File: config.mk
export PLATFORM = ihp-sg13g2
export DESIGN_NAME = kth_largest_tracker_flat
export DESIGN_NICKNAME = d
export VERILOG_FILES = /design/src/rtl/kth_largest_tracker_if.sv /design/src/rtl/kth_largest_tracker.sv /design/src/flat_wrapper.sv
export SDC_FILE = /design/constraint.sdc
export NUM_CORES = 1
export LEC_CHECK = 0
export ABC_AREA = 0
export ABC_CLOCK_PERIOD_IN_PS = 6400
export BUFFER_PORTS_ARGS = -buffer_cell sg13g2_buf_2
export CORE_UTILIZATION = 40
export CTS_BUF_LIST = sg13g2_buf_8
export DETAILED_ROUTE_END_ITERATION = 16
export HOLD_SLACK_MARGIN = 0.12
export PLACE_DENSITY = 0.55
export SLEW_MARGIN = 20
export SYNTH_ARGS = -nofsm -noshare
export SYNTH_HDL_FRONTEND = slang
export SYNTH_SLANG_ARGS = --single-unit
File: constraint.sdc
create_clock -name clk -period 6.4 [get_ports clk]
set_clock_uncertainty 0.05 [all_clocks]
set_input_delay 0.96 -clock clk [delete_from_list [all_inputs] [get_ports clk]]
set_output_delay 0.96 -clock clk [all_outputs]
set_load 0.005 [all_outputs]
File: src/rtl/kth_largest_tracker_if.sv
// Bus interface for kth_largest_tracker.
// Purpose : groups the sample input, clear, rank select and readout signals
//           of the rank tracker into one bundle.
// Signals : din_valid/din  - sample strobe and value (master -> slave)
//           clear          - synchronous flush of the tracked set (master -> slave)
//           rank_sel       - rank presented on dout, 0 = largest (master -> slave)
//           dout           - value at rank_sel, 0 when not valid (slave -> master)
//           dout_valid     - rank_sel addresses an occupied entry (slave -> master)
//           occ            - number of occupied entries, 0..K (slave -> master)
interface kth_largest_tracker_if #(
    parameter int DATA_WIDTH = 32,
    parameter int K          = 4
);
    localparam int RW = (K > 1) ? $clog2(K) : 1;
    localparam int CW = $clog2(K + 1);

    logic                  din_valid;
    logic [DATA_WIDTH-1:0] din;
    logic                  clear;
    logic [RW-1:0]         rank_sel;
    logic [DATA_WIDTH-1:0] dout;
    logic                  dout_valid;
    logic [CW-1:0]         occ;

    modport master (
        output din_valid, din, clear, rank_sel,
        input  dout, dout_valid, occ
    );

    modport slave (
        input  din_valid, din, clear, rank_sel,
        output dout, dout_valid, occ
    );
endinterface

File: src/rtl/kth_largest_tracker.sv
// Streaming rank tracker.
// Purpose : keeps the K largest samples seen since reset or the last clear in
//           a descending sorted register array t[0..K-1] (t[0] = largest),
//           updated by one-cycle parallel insertion. dout shows the entry at
//           the run-time selected rank.
// Ports   : clk    - rising-edge clock
//           resetn - synchronous active-low reset; discards all history
//           bus    - kth_largest_tracker_if slave modport (din_valid, din,
//                    clear, rank_sel in; dout, dout_valid, occ out)
module kth_largest_tracker #(
    parameter int DATA_WIDTH = 32,
    parameter int K          = 4,
    parameter bit SIGNED     = 1'b0
) (
    input  logic                    clk,
    input  logic                    resetn,
    kth_largest_tracker_if.slave    bus
);
    localparam int RW = (K > 1) ? $clog2(K) : 1;
    localparam int CW = $clog2(K + 1);

    logic [DATA_WIDTH-1:0] t      [K];
    logic [DATA_WIDTH-1:0] base   [K];
    logic [DATA_WIDTH-1:0] t_nxt  [K];
    logic [CW-1:0]         occ_q;
    logic [CW-1:0]         base_occ;
    logic [CW-1:0]         occ_nxt;
    logic [K-1:0]          gt;

    function automatic logic greater(input logic [DATA_WIDTH-1:0] a,
                                     input logic [DATA_WIDTH-1:0] b);
        if (SIGNED)
            return $signed(a) > $signed(b);
        else
            return a > b;
    endfunction

    // A clear in the same cycle as a sample flushes first, so the insert
    // works on an all-zero, empty array.
    always_comb begin
        base_occ = bus.clear ? '0 : occ_q;
        for (int i = 0; i < K; i++) begin
            base[i] = bus.clear ? '0 : t[i];
        end
    end

    // Empty entries (i >= occupancy) behave as -infinity, so a sample always
    // wins against them; a stored value of 0 there is never compared.
    always_comb begin
        gt = '0;
        for (int i = 0; i < K; i++) begin
            gt[i] = (CW'(i) >= base_occ) || greater(bus.din, base[i]);
        end
    end

    // gt is monotonic down the array (a sample beating entry i-1 also beats
    // entry i), so the first set bit marks the insertion slot and every
    // entry below it shifts down by one.
    always_comb begin
        for (int i = 0; i < K; i++) begin
            t_nxt[i] = base[i];
        end
        occ_nxt = base_occ;
        if (bus.din_valid) begin
            if (gt[0])
                t_nxt[0] = bus.din;
            for (int i = 1; i < K; i++) begin
                if (gt[i - 1])
                    t_nxt[i] = base[i - 1];
                else if (gt[i])
                    t_nxt[i] = bus.din;
            end
            if (base_occ != CW'(K))
                occ_nxt = base_occ + 1'b1;
        end
    end

    always_ff @(posedge clk) begin
        if (!resetn) begin
            occ_q <= '0;
            for (int i = 0; i < K; i++) begin
                t[i] <= '0;
            end
        end else begin
            occ_q <= occ_nxt;
            for (int i = 0; i < K; i++) begin
                t[i] <= t_nxt[i];
            end
        end
    end

    // Read mux is a decode loop so a rank_sel beyond K-1 (non power-of-two K)
    // never indexes outside the array.
    always_comb begin
        bus.dout       = '0;
        bus.dout_valid = (CW'(bus.rank_sel) < occ_q);
        if (bus.dout_valid) begin
            for (int i = 0; i < K; i++) begin
                if (bus.rank_sel == RW'(i))
                    bus.dout = t[i];
            end
        end
    end

    assign bus.occ = occ_q;

endmodule

File: src/flat_wrapper.sv
// flat-port wrapper written by rule: the top's interface ports become plain ports
module kth_largest_tracker_flat 
#(
    parameter int DATA_WIDTH = 32,
    parameter int K          = 4,
    parameter bit SIGNED     = 1'b0
)
  (clk, resetn, bus_din_valid, bus_din, bus_clear, bus_rank_sel, bus_dout, bus_dout_valid, bus_occ);
  kth_largest_tracker_if #(.DATA_WIDTH(DATA_WIDTH), .K(K)) bus_i ();
  input  logic clk;
  input  logic resetn;
  input wire logic [$bits(bus_i.din_valid)-1:0] bus_din_valid;
  input wire logic [$bits(bus_i.din)-1:0] bus_din;
  input wire logic [$bits(bus_i.clear)-1:0] bus_clear;
  input wire logic [$bits(bus_i.rank_sel)-1:0] bus_rank_sel;
  output wire logic [$bits(bus_i.dout)-1:0] bus_dout;
  output wire logic [$bits(bus_i.dout_valid)-1:0] bus_dout_valid;
  output wire logic [$bits(bus_i.occ)-1:0] bus_occ;
  assign bus_i.din_valid = bus_din_valid;
  assign bus_i.din = bus_din;
  assign bus_i.clear = bus_clear;
  assign bus_i.rank_sel = bus_rank_sel;
  assign bus_dout = bus_i.dout;
  assign bus_dout_valid = bus_i.dout_valid;
  assign bus_occ = bus_i.occ;
  kth_largest_tracker #(.DATA_WIDTH(DATA_WIDTH), .K(K), .SIGNED(SIGNED)) u_core (.clk(clk), .resetn(resetn), .bus(bus_i));
endmodule
==> flow_summary.json, run 1 <==
{
  "status": "complete, but fails checks",
  "violations": "fanout limit",
  "critPathKind": "primary input to flip-flop",
  "cp_data_required_time_ns": 6.52,
  "synth_top_area_share_pct": 27.1,
  "cts_resized": 0,
  "synth_common_cells": "o21ai_1 (196), dfrbpq_1 (131), buf_1 (123), a22oi_1 (112)",
  "remaining_drc_errors": 0,
  "cp_slowest_cell": "nor4_2",
  "grt_pass1_wl_mm": 98.1,
  "layout-drive-gt1-share_pct": 8.58,
  "worstRegToRegCells": 11,
  "antenna_found_initial": 0,
  "final_nets": 1961,
  "core_um2": 58800,
  "synth-main-ff-cell": "dfrbpq_1",
  "routabilityCongestion": 0.500,
  "ant_nets": 0,
  "die_area_um2": 77500,
  "maxCapViolCount": 0,
  "initial_core_util_pct": 40.3,
  "routed_wl_mm": 65.9,
  "tap-cell-count": 0,
  "yosysTopAreaCell": "dfrbpq_1",
  "final.setup.tns_ns": 0,
  "cp-end-kind": "flip-flop",
  "die_w_um": 278,
  "hpwl_mm": 51.8,
  "synth-seq-cells": 131,
  "cts_root_buf": "buf_8",
  "ir_drop_uv": 4130,
  "drv_slew": 0,
  "rsz0062_at_grt": "no",
  "syn_inst": 1755,
  "max_freq_mhz": 225,
  "tritoncts": "done",
  "area_growth_pct": 4.21,
  "setup_violations": 0,
  "path_max_fanout": 8,
  "cp-start-kind": "primary input",
  "rr_endpoint": "u_core.t[1][5]",
  "avgSynthCellArea_um2": 13.5,
  "wl_per_cell_um": 34.2,
  "crit_top_cell": "buf_1",
  "cts_buffers": 49,
  "fin_crit_sh_pct": 69.3,
  "grtUsageTotal_pct": 11.1,
  "via_count": 13400,
  "multi_input_area_um2": 13700,
  "endpoint": "u_core.t[1][9]",
  "die-height_um": 278,
  "grt.overflow.total": 0,
  "drt_iter0_markers": 860,
  "crit_start": "bus_clear",
  "clk_pin_slew_ns": 0.03,
  "io_buffers": 73,
  "viasPerCell": 6.94,
  "p_per_area_nw_per_um2": 93.4,
  "antennaDiodeCount": 0,
  "finalCriticalPeriod_ns": 4.44,
  "relSlewSlack_pct": 47.8,
  "hold_class": "flip-flop to flip-flop",
  "worstMarginPinSlew_ns": 1.31,
  "seq_area_frac_synth_pct": 27.1,
  "rrSetupSlack_ns": 3.30,
  "yosysMostFrequentCell": "o21ai_1",
  "drv_fanout": 1,
  "ios": 74,
  "crit_chain": "buf_2, buf_1, buf_1, buf_1, buf_1, buf_1, buf_1, o21ai_1, and4_1, and2_1, a21o_1, a221oi_1, o21ai_1, nor4_2, buf_1, buf_1, a22oi_1, o21ai_1",
  "first_global_vias": 13100,
  "postCtsSetupRepairBufs": 0,
  "clock-sinks": 131,
  "postCtsHoldBufs": 0,
  "synthTopCellsByArea": "dfrbpq_1 (27%), o21ai_1 (7.5%), mux4_1 (5.1%)",
  "slowest_delay_ns": 0.55,
  "rows": 64,
  "metal2_length_mm": 31.0,
  "hp-start": "u_core.t[3][24]",
  "hold_violations": 0,
  "seq_area_um2": 6420,
  "fillers": 3743,
  "ctsHtreeMaxLevel": 5,
  "r2r-start": "u_core.t[0][25]",
  "ys.warnings.count": 1,
  "wl_metal4_mm": 3.75,
  "grt_max_degree": 17,
  "synth.cell_area_um2": 23700,
  "dr_wl_metal3_mm": 31.1,
  "synthDistinctLibCells": 41,
  "clock_latency_ns": 0.31,
  "drtPass1Iterations": 6,
  "power.leakage_nw": 2220,
  "critPathArrivalTime_ns": 4.56,
  "top_layer_used": "Metal5",
  "cts_buffer_depth": 3,
  "timing.hold.ws_ns": 0.283
}
[sequential cells by signal (all words and copies together) (netlist names)]
signal and count:
u_core.t 128, u_core.bus.occ 3
[through the flow]
stage | area, um2 | total power [mW] | std cells | setup slack (ns) | utilization (%)
finish | 24700 | 2.31 | 1924 | 1.96 | 42.0
detailed placement | 23500 | 1.45 | 1872 | 1.71 | 40.0
floorplan | 24600 | 1.40 | 1885 | 3.53 | -
CTS | 24700 | 2.30 | 1924 | 2.06 | 42.0
global placement | 23500 | 1.45 | 1872 | 1.77 | 40.0
global route | 24700 | 2.38 | 1924 | 1.78 | 42.0
[worst max-delay path: cells and delay by family]
family,cells,cell delay [ns]
buffers and inverters,9,1.82
and+or+nand+nor,3,0.78
AOI/OAI and AO/OA,6,1.00
[area by class of cell]
cell class,count,share of cell area [%]
multi-input cells,1269,55.5
flip-flops and latches,131,26.0
repair buffers,243,7.68
clock buffers,49,4.68
tie cells,131,3.85
inverters,98,2.18
clock inverters,3,0.0662
[how the worst min path moves through the flow]
stage | end | slack [ns] | cells past startpoint
after floorplan | u_core.t[1][12] | 0.24 | 2
after global placement | u_core.t[1][6] | 0.27 | 2
after detailed placement | u_core.t[1][6] | 0.28 | 2
after CTS | u_core.t[1][6] | 0.28 | 2
after global routing | u_core.t[3][24] | 0.30 | 1
final | u_core.t[3][24] | 0.28 | 1
[routing by layer]
| layer | vias to the layer above | GRT usage [%] |
|---|---|---|
| Metal5 | - | 0 |
| Metal4 | 4 | 0.406 |
| Metal3 | 555 | 18.6 |
| Metal2 | 6369 | 26.1 |
| Metal1 | 6422 | - |
[logic make-up after synthesis]
| group | after synthesis | share of synthesized area [%] |
|---|---|---|
| xor gates and xnor gates | 34 | 2.08 |
| other | 1 | 0.0307 |
| DFF | 131 | 27.1 |
| AOI/OAI and AO/OA | 505 | 22.2 |
| buffers and inverters | 354 | 15.0 |
| muxes | 80 | 8.83 |
| and+or+nand+nor | 650 | 24.8 |
[placed cells by master (no fill, tap or decap), types with 13 or more instances in the layout]
cell type / instances
o21ai_1: 196
buf_1: 170
dfrbpq_1: 131
tiehi: 131
a22oi_1: 112
nand2_1: 105
nor2b_1: 105
nor2_1: 104
inv_1: 98
a21oi_1: 93
nand2b_1: 86
nand3_1: 77
buf_2: 73
a21o_1: 54
buf_8: 49
a221oi_1: 48
mux2_1: 48
mux4_1: 32
and2_1: 32
nand4_1: 31
xnor2_1: 29
nor2_2: 28
and3_1: 13
[power by group]
| part | total (mW) | internal [mW] | switching (mW) |
|---|---|---|---|
| sequential | 1.16 | 1.13 | 0.0224 |
| clock | 0.861 | 0.561 | 0.298 |
| combinational | 0.287 | 0.115 | 0.172 |
Note: power is estimated with default switching activity, not from simulation.
==> inputs of run 2 (changes only) <==
--- a/config.mk
+++ b/config.mk
@@ -6,7 +6,7 @@
 export NUM_CORES = 1
 export LEC_CHECK = 0
 export ABC_AREA = 0
-export ABC_CLOCK_PERIOD_IN_PS = 6400
+export ABC_CLOCK_PERIOD_IN_PS = 4290
 export BUFFER_PORTS_ARGS = -buffer_cell sg13g2_buf_2
 export CORE_UTILIZATION = 40
 export CTS_BUF_LIST = sg13g2_buf_8
==> constraint.sdc (replaced) <==
create_clock -name clk -period 4.29 [get_ports clk]
set_clock_uncertainty 0.05 [all_clocks]
set_input_delay 0.6435 -clock clk [delete_from_list [all_inputs] [get_ports clk]]
set_output_delay 0.6435 -clock clk [all_outputs]
set_load 0.005 [all_outputs]
==> run 2 against run 1 <==
Compared with the run above:
- the run still ends with fanout limit unresolved
- count of clock-buffer cells in the layout did not move
- worst hold slack got worse by 0.0025 ns
- wire length rose by 0.43%
- final cell count fell by 0.16%
- setup slack got worse by 1.1 ns
- total power rose by 49%
- combinational power rose by 49%
==> flow_summary.json, run 2 (synthesis results as in run 1) <==
{
  "status": "complete, but fails checks",
  "violations": "fanout limit",
  "crit_top_cell": "buf_1",
  "rrSetupSlack_ns": 1.40,
  "antennaDiodeCount": 0,
  "p_per_area_nw_per_um2": 139,
  "maxCapViolCount": 0,
  "grt.overflow.total": 0,
  "final_cell_mix": "o21ai_1 (196), buf_1 (160), dfrbpq_1 (131), tiehi (131), a22oi_1 (112)",
  "area_growth_pct": 4.18,
  "layout-drive-gt1-share_pct": 8.95,
  "clk_pin_slew_ns": 0.02,
  "drv_fanout": 1,
  "ios": 74,
  "path_max_fanout": 8,
  "clock_latency_ns": 0.32,
  "drtPass1Iterations": 5,
  "postCtsSetupRepairBufs": 0,
  "hold_violations": 0,
  "crit_chain": "buf_2, buf_1, buf_2, buf_1, buf_1, buf_1, o21ai_1, a221oi_1, and4_1, nand4_1, nand3b_1, o21ai_1, nor4_2, buf_1, buf_1, a22oi_1, o21ai_1",
  "grt_max_degree": 17,
  "ant_nets": 0,
  "die_area_um2": 77500,
  "wl_per_cell_um": 34.4,
  "ctsHtreeMaxLevel": 5,
  "post-place-ws_ns": 0.532,
  "initial_core_util_pct": 40.3,
  "final_nets": 1958,
  "die-height_um": 278,
  "hold_class": "flip-flop to flip-flop",
  "finalCriticalPeriod_ns": 3.47,
  "final.setup.tns_ns": 0,
  "viasPerCell": 6.94,
  "cts_buffers": 49,
  "cts_root_buf": "buf_8",
  "die_w_um": 278,
  "antenna_found_initial": 0,
  "layout_commonest_cell": "o21ai_1",
  "grtUsageTotal_pct": 11.1,
  "core_um2": 58800,
  "cts_resized": 0,
  "power.leakage_nw": 2200,
  "cp-start-kind": "primary input",
  "fin_ws_ns": 0.818,
  "via_count": 13300,
  "io_buffers": 73,
  "rows": 64,
  "cp.buffers_inverters": 8,
  "critPathArrivalTime_ns": 3.60,
  "critPathKind": "primary input to flip-flop",
  "fin_crit_sh_pct": 80.9,
  "drt_iter0_markers": 1036,
  "drv_slew": 0,
  "rsz0062_at_grt": "no",
  "regMostFlops": "u_core.t",
  "path_delay_family": "buffers and inverters",
  "routed_wl_mm": 66.2,
  "cts_buffer_depth": 3,
  "max_freq_mhz": 288,
  "postCtsHoldBufs": 0,
  "cp_data_required_time_ns": 4.41,
  "power_mw": 3.44,
  "setup_violations": 0,
  "slowest_delay_ns": 0.30,
  "relSlewSlack_pct": 57.6,
  "hpwl_mm": 52.3,
  "grt_pass1_wl_mm": 98.0,
  "clock-sinks": 131,
  "tritoncts": "done",
  "cp_slowest_cell": "buf_1",
  "ir_drop_uv": 4130,
  "worstMarginPinSlew_ns": 1.06,
  "cp-end-kind": "flip-flop",
  "routabilityCongestion": 0.522,
  "first_global_vias": 12900,
  "tap-cell-count": 0,
  "largest_register_ffs": 128,
  "remaining_drc_errors": 0
}
-- run 2: cell types whose count changed in the layout (fill, tap and decap cells not counted) --
| cell | change |
|---|---|
| buf_2 | +7 |
| buf_1 | -10 |
-- run 2: through the flow --
| step | instances | hold slack [ns] | util, % | cell area, um2 |
|---|---|---|---|---|
| floorplan | 1885 | 0.244 | - | 24600 |
| CTS | 1921 | 0.279 | 42.0 | 24700 |
| global route | 1921 | 0.289 | 42.0 | 24700 |
| global placement | 1869 | 0.270 | 40.0 | 23500 |
| finish | 1921 | 0.280 | 42.0 | 24700 |
| detailed placement | 1869 | 0.270 | 40.0 | 23500 |
-- run 2: metal layers --
metal	wire (um)	global-route usage (%)	share of wire, %
Metal2	31200	26.3	47
Metal3	30800	18.4	47
Metal4	4120	0.601	6.2
Metal5	44	0	0.066
-- run 2: worst register-to-register path, stage delays in order, from the launching register on --
cell,delay [ns]
dfrbpq_1,0.24
nand3b_1,0.12
a221oi_1,0.15
a21o_1,0.10
nand3_1,0.19
nor4_1,0.50
nand4_1,0.33
mux2_1,0.26
nand2_1,0.18
a21o_1,0.30
buf_2,0.22
a21o_1,0.14
-- run 2: cell type report --
class,instances,area [um2]
Fill cell,3836,34100
Multi-Input combinational cell,1269,13700
Sequential cell,131,6420
Timing Repair Buffer,240,1890
Clock buffer,49,1160
Tie cell,131,951
Inverter,98,539
Clock inverter,3,16.3
-- run 2: final timing paths --
check | startpoint | endpoint | cells after the start
setup / recovery | bus_clear | u_core.t[1][30] | 17
setup reg to reg | u_core.t[3][13] | u_core.t[3][0] | 11
hold / removal | u_core.t[3][7] | u_core.t[3][7] | 1
hold reg to reg | u_core.t[3][7] | u_core.t[3][7] | 1
-- run 2: power by group --
group / total, mW / switching [mW] / internal (mW)
clock network: 1.29 / 0.447 / 0.836
logic: 0.427 / 0.255 / 0.171
registers: 1.73 / 0.0336 / 1.69
==> inputs of run 3 (changes only) <==
--- a/config.mk
+++ b/config.mk
@@ -6,7 +6,7 @@
 export NUM_CORES = 1
 export LEC_CHECK = 0
 export ABC_AREA = 0
-export ABC_CLOCK_PERIOD_IN_PS = 4290
+export ABC_CLOCK_PERIOD_IN_PS = 3600
 export BUFFER_PORTS_ARGS = -buffer_cell sg13g2_buf_2
 export CORE_UTILIZATION = 40
 export CTS_BUF_LIST = sg13g2_buf_8
==> constraint.sdc (replaced) <==
create_clock -name clk -period 3.6 [get_ports clk]
set_clock_uncertainty 0.05 [all_clocks]
set_input_delay 0.54 -clock clk [delete_from_list [all_inputs] [get_ports clk]]
set_output_delay 0.54 -clock clk [all_outputs]
set_load 0.005 [all_outputs]
==> run 3 against run 2 <==
Compared with the run above:
- the flow still finishes with violations (fanout limit)
- setup slack got worse by 0.35 ns
- sequential share of layout area down 0.28 points
- critical path depth did not move
- clock power is 19% higher
- wire length decreased by 0.49%
- count of clock-buffer cells in the layout unchanged
- highest routed layer unchanged
- global-route usage decreased by 0.10 points
- worst hold slack gained 0.015 ns
- combinational power increased by 20%
- register-to-register slack got worse by 0.45 ns
==> flow_summary.json, run 3 (synthesis results as in run 1) <==
{
  "io_buffers": 73,
  "metal2_length_mm": 31.6,
  "max_freq_mhz": 319,
  "clk_pin_slew_ns": 0.03,
  "maxCapViolCount": 0,
  "clock_latency_ns": 0.32,
  "core_um2": 58800,
  "wl_per_cell_um": 33.8,
  "tap-cell-count": 0,
  "cts_resized": 0,
  "drv_fanout": 1,
  "postCtsSetupRepairBufs": 0,
  "largest_register_ffs": 128,
  "remaining_drc_errors": 0,
  "critPathKind": "primary input to flip-flop",
  "grtUsageTotal_pct": 11.0,
  "via_count": 13300,
  "cts_buffer_depth": 3,
  "hpwl_mm": 52.3,
  "layout_commonest_cell": "o21ai_1",
  "postCtsHoldBufs": 0,
  "critPathArrivalTime_ns": 3.27,
  "routed_wl_mm": 65.8,
  "area_growth_pct": 5.32,
  "cts_root_buf": "buf_8",
  "final_nets": 1987,
  "status": "complete, but fails checks",
  "drv_slew": 0,
  "die-height_um": 278,
  "hold_class": "flip-flop to flip-flop",
  "multi_input_area_um2": 13700,
  "hold_violations": 0,
  "cts_buffers": 49,
  "ant_nets": 0,
  "dr_wl_metal3_mm": 30.5,
  "path_max_fanout": 8,
  "die_area_um2": 77500,
  "cp-start-kind": "primary input",
  "routabilityCongestion": 0.505,
  "rrSetupSlack_ns": 0.95,
  "ir_drop_uv": 2140,
  "grt_max_degree": 17,
  "violations": "fanout limit",
  "die_w_um": 278,
  "clock-sinks": 131,
  "ctsHtreeMaxLevel": 5,
  "layout-drive-gt1-share_pct": 9.90,
  "tritoncts": "done",
  "fin_crit_sh_pct": 86.9,
  "finalCriticalPeriod_ns": 3.13,
  "first_global_vias": 13000,
  "cp_data_required_time_ns": 3.74,
  "relSlewSlack_pct": 80.5,
  "p_per_area_nw_per_um2": 165,
  "final.setup.tns_ns": 0,
  "viasPerCell": 6.83,
  "antenna_found_initial": 0,
  "drt_iter0_markers": 974,
  "rows": 64,
  "regMostFlops": "u_core.t",
  "worstMarginPinSlew_ns": 0.488,
  "drtPass1Iterations": 5,
  "grt.overflow.total": 0,
  "final_cell_mix": "o21ai_1 (196), buf_1 (168), dfrbpq_1 (131), tiehi (131), a22oi_1 (112)",
  "power.leakage_nw": 2200,
  "power_mw": 4.11,
  "initial_core_util_pct": 40.3,
  "cp-end-kind": "flip-flop",
  "setup_violations": 0,
  "ios": 74,
  "fillers": 3751,
  "grt_pass1_wl_mm": 97.3,
  "seq_area_um2": 6420,
  "antennaDiodeCount": 0,
  "wl_metal4_mm": 3.71,
  "rsz0062_at_grt": "no"
}
[run 3: worst max-delay path, stage by stage]
cell     delay [ns]
buf_2          0.10
buf_2          0.15
buf_1          0.16
buf_1          0.13
buf_1          0.18
o21ai_1        0.10
o21ai_1        0.06
and4_1         0.26
and4_1         0.28
o21ai_1        0.10
a21oi_1        0.22
buf_1          0.21
buf_1          0.23
buf_1          0.22
nand3_1        0.13
a21oi_1        0.09
a21o_1         0.09
[run 3: power by group]
part,total [mW],internal (mW),switching (mW)
clock,1.54,0.997,0.541
sequential,2.06,2.02,0.0396
combinational,0.514,0.209,0.305
total,4.11,3.22,0.886
[run 3: routing by layer]
layer	part of all wire, %	global-route usage [%]
Metal2	48	26.0
Metal3	46	18.4
Metal4	5.6	0.546
Metal5	0.032	0
[run 3: through the flow]
| step | instances | util, % | worst slack (ns) | area [um2] | hold slack, ns |
|---|---|---|---|---|---|
| after floorplan | 1885 | - | 1.28 | 24600 | 0.244 |
| after global placement | 1898 | 40.5 | 0.239 | 23800 | 0.274 |
| after detailed placement | 1898 | 40.5 | 0.228 | 23800 | 0.286 |
| after CTS | 1950 | 42.4 | 0.551 | 24900 | 0.292 |
| after global routing | 1950 | 42.4 | 0.349 | 24900 | 0.305 |
| final | 1950 | 42.4 | 0.470 | 24900 | 0.295 |
[run 3: layout make-up]
| type | instances | share of cell area [%] |
|---|---|---|
| Clock buffer | 49 | 4.63 |
| Clock inverter | 3 | 0.0655 |
| Inverter | 98 | 2.16 |
| Multi-Input combinational cell | 1269 | 54.9 |
| Sequential cell | 131 | 25.7 |
| Tie cell | 131 | 3.81 |
| Timing Repair Buffer | 269 | 8.65 |
[run 3: final timing paths]
check                       start               to  cells after the start
hold reg to reg   u_core.t[1][23]  u_core.t[1][23]                      2
setup reg to reg  u_core.t[2][25]  u_core.t[3][21]                     13
hold / removal    u_core.t[1][23]  u_core.t[1][23]                      2
setup / recovery        bus_clear  u_core.t[3][21]                     17
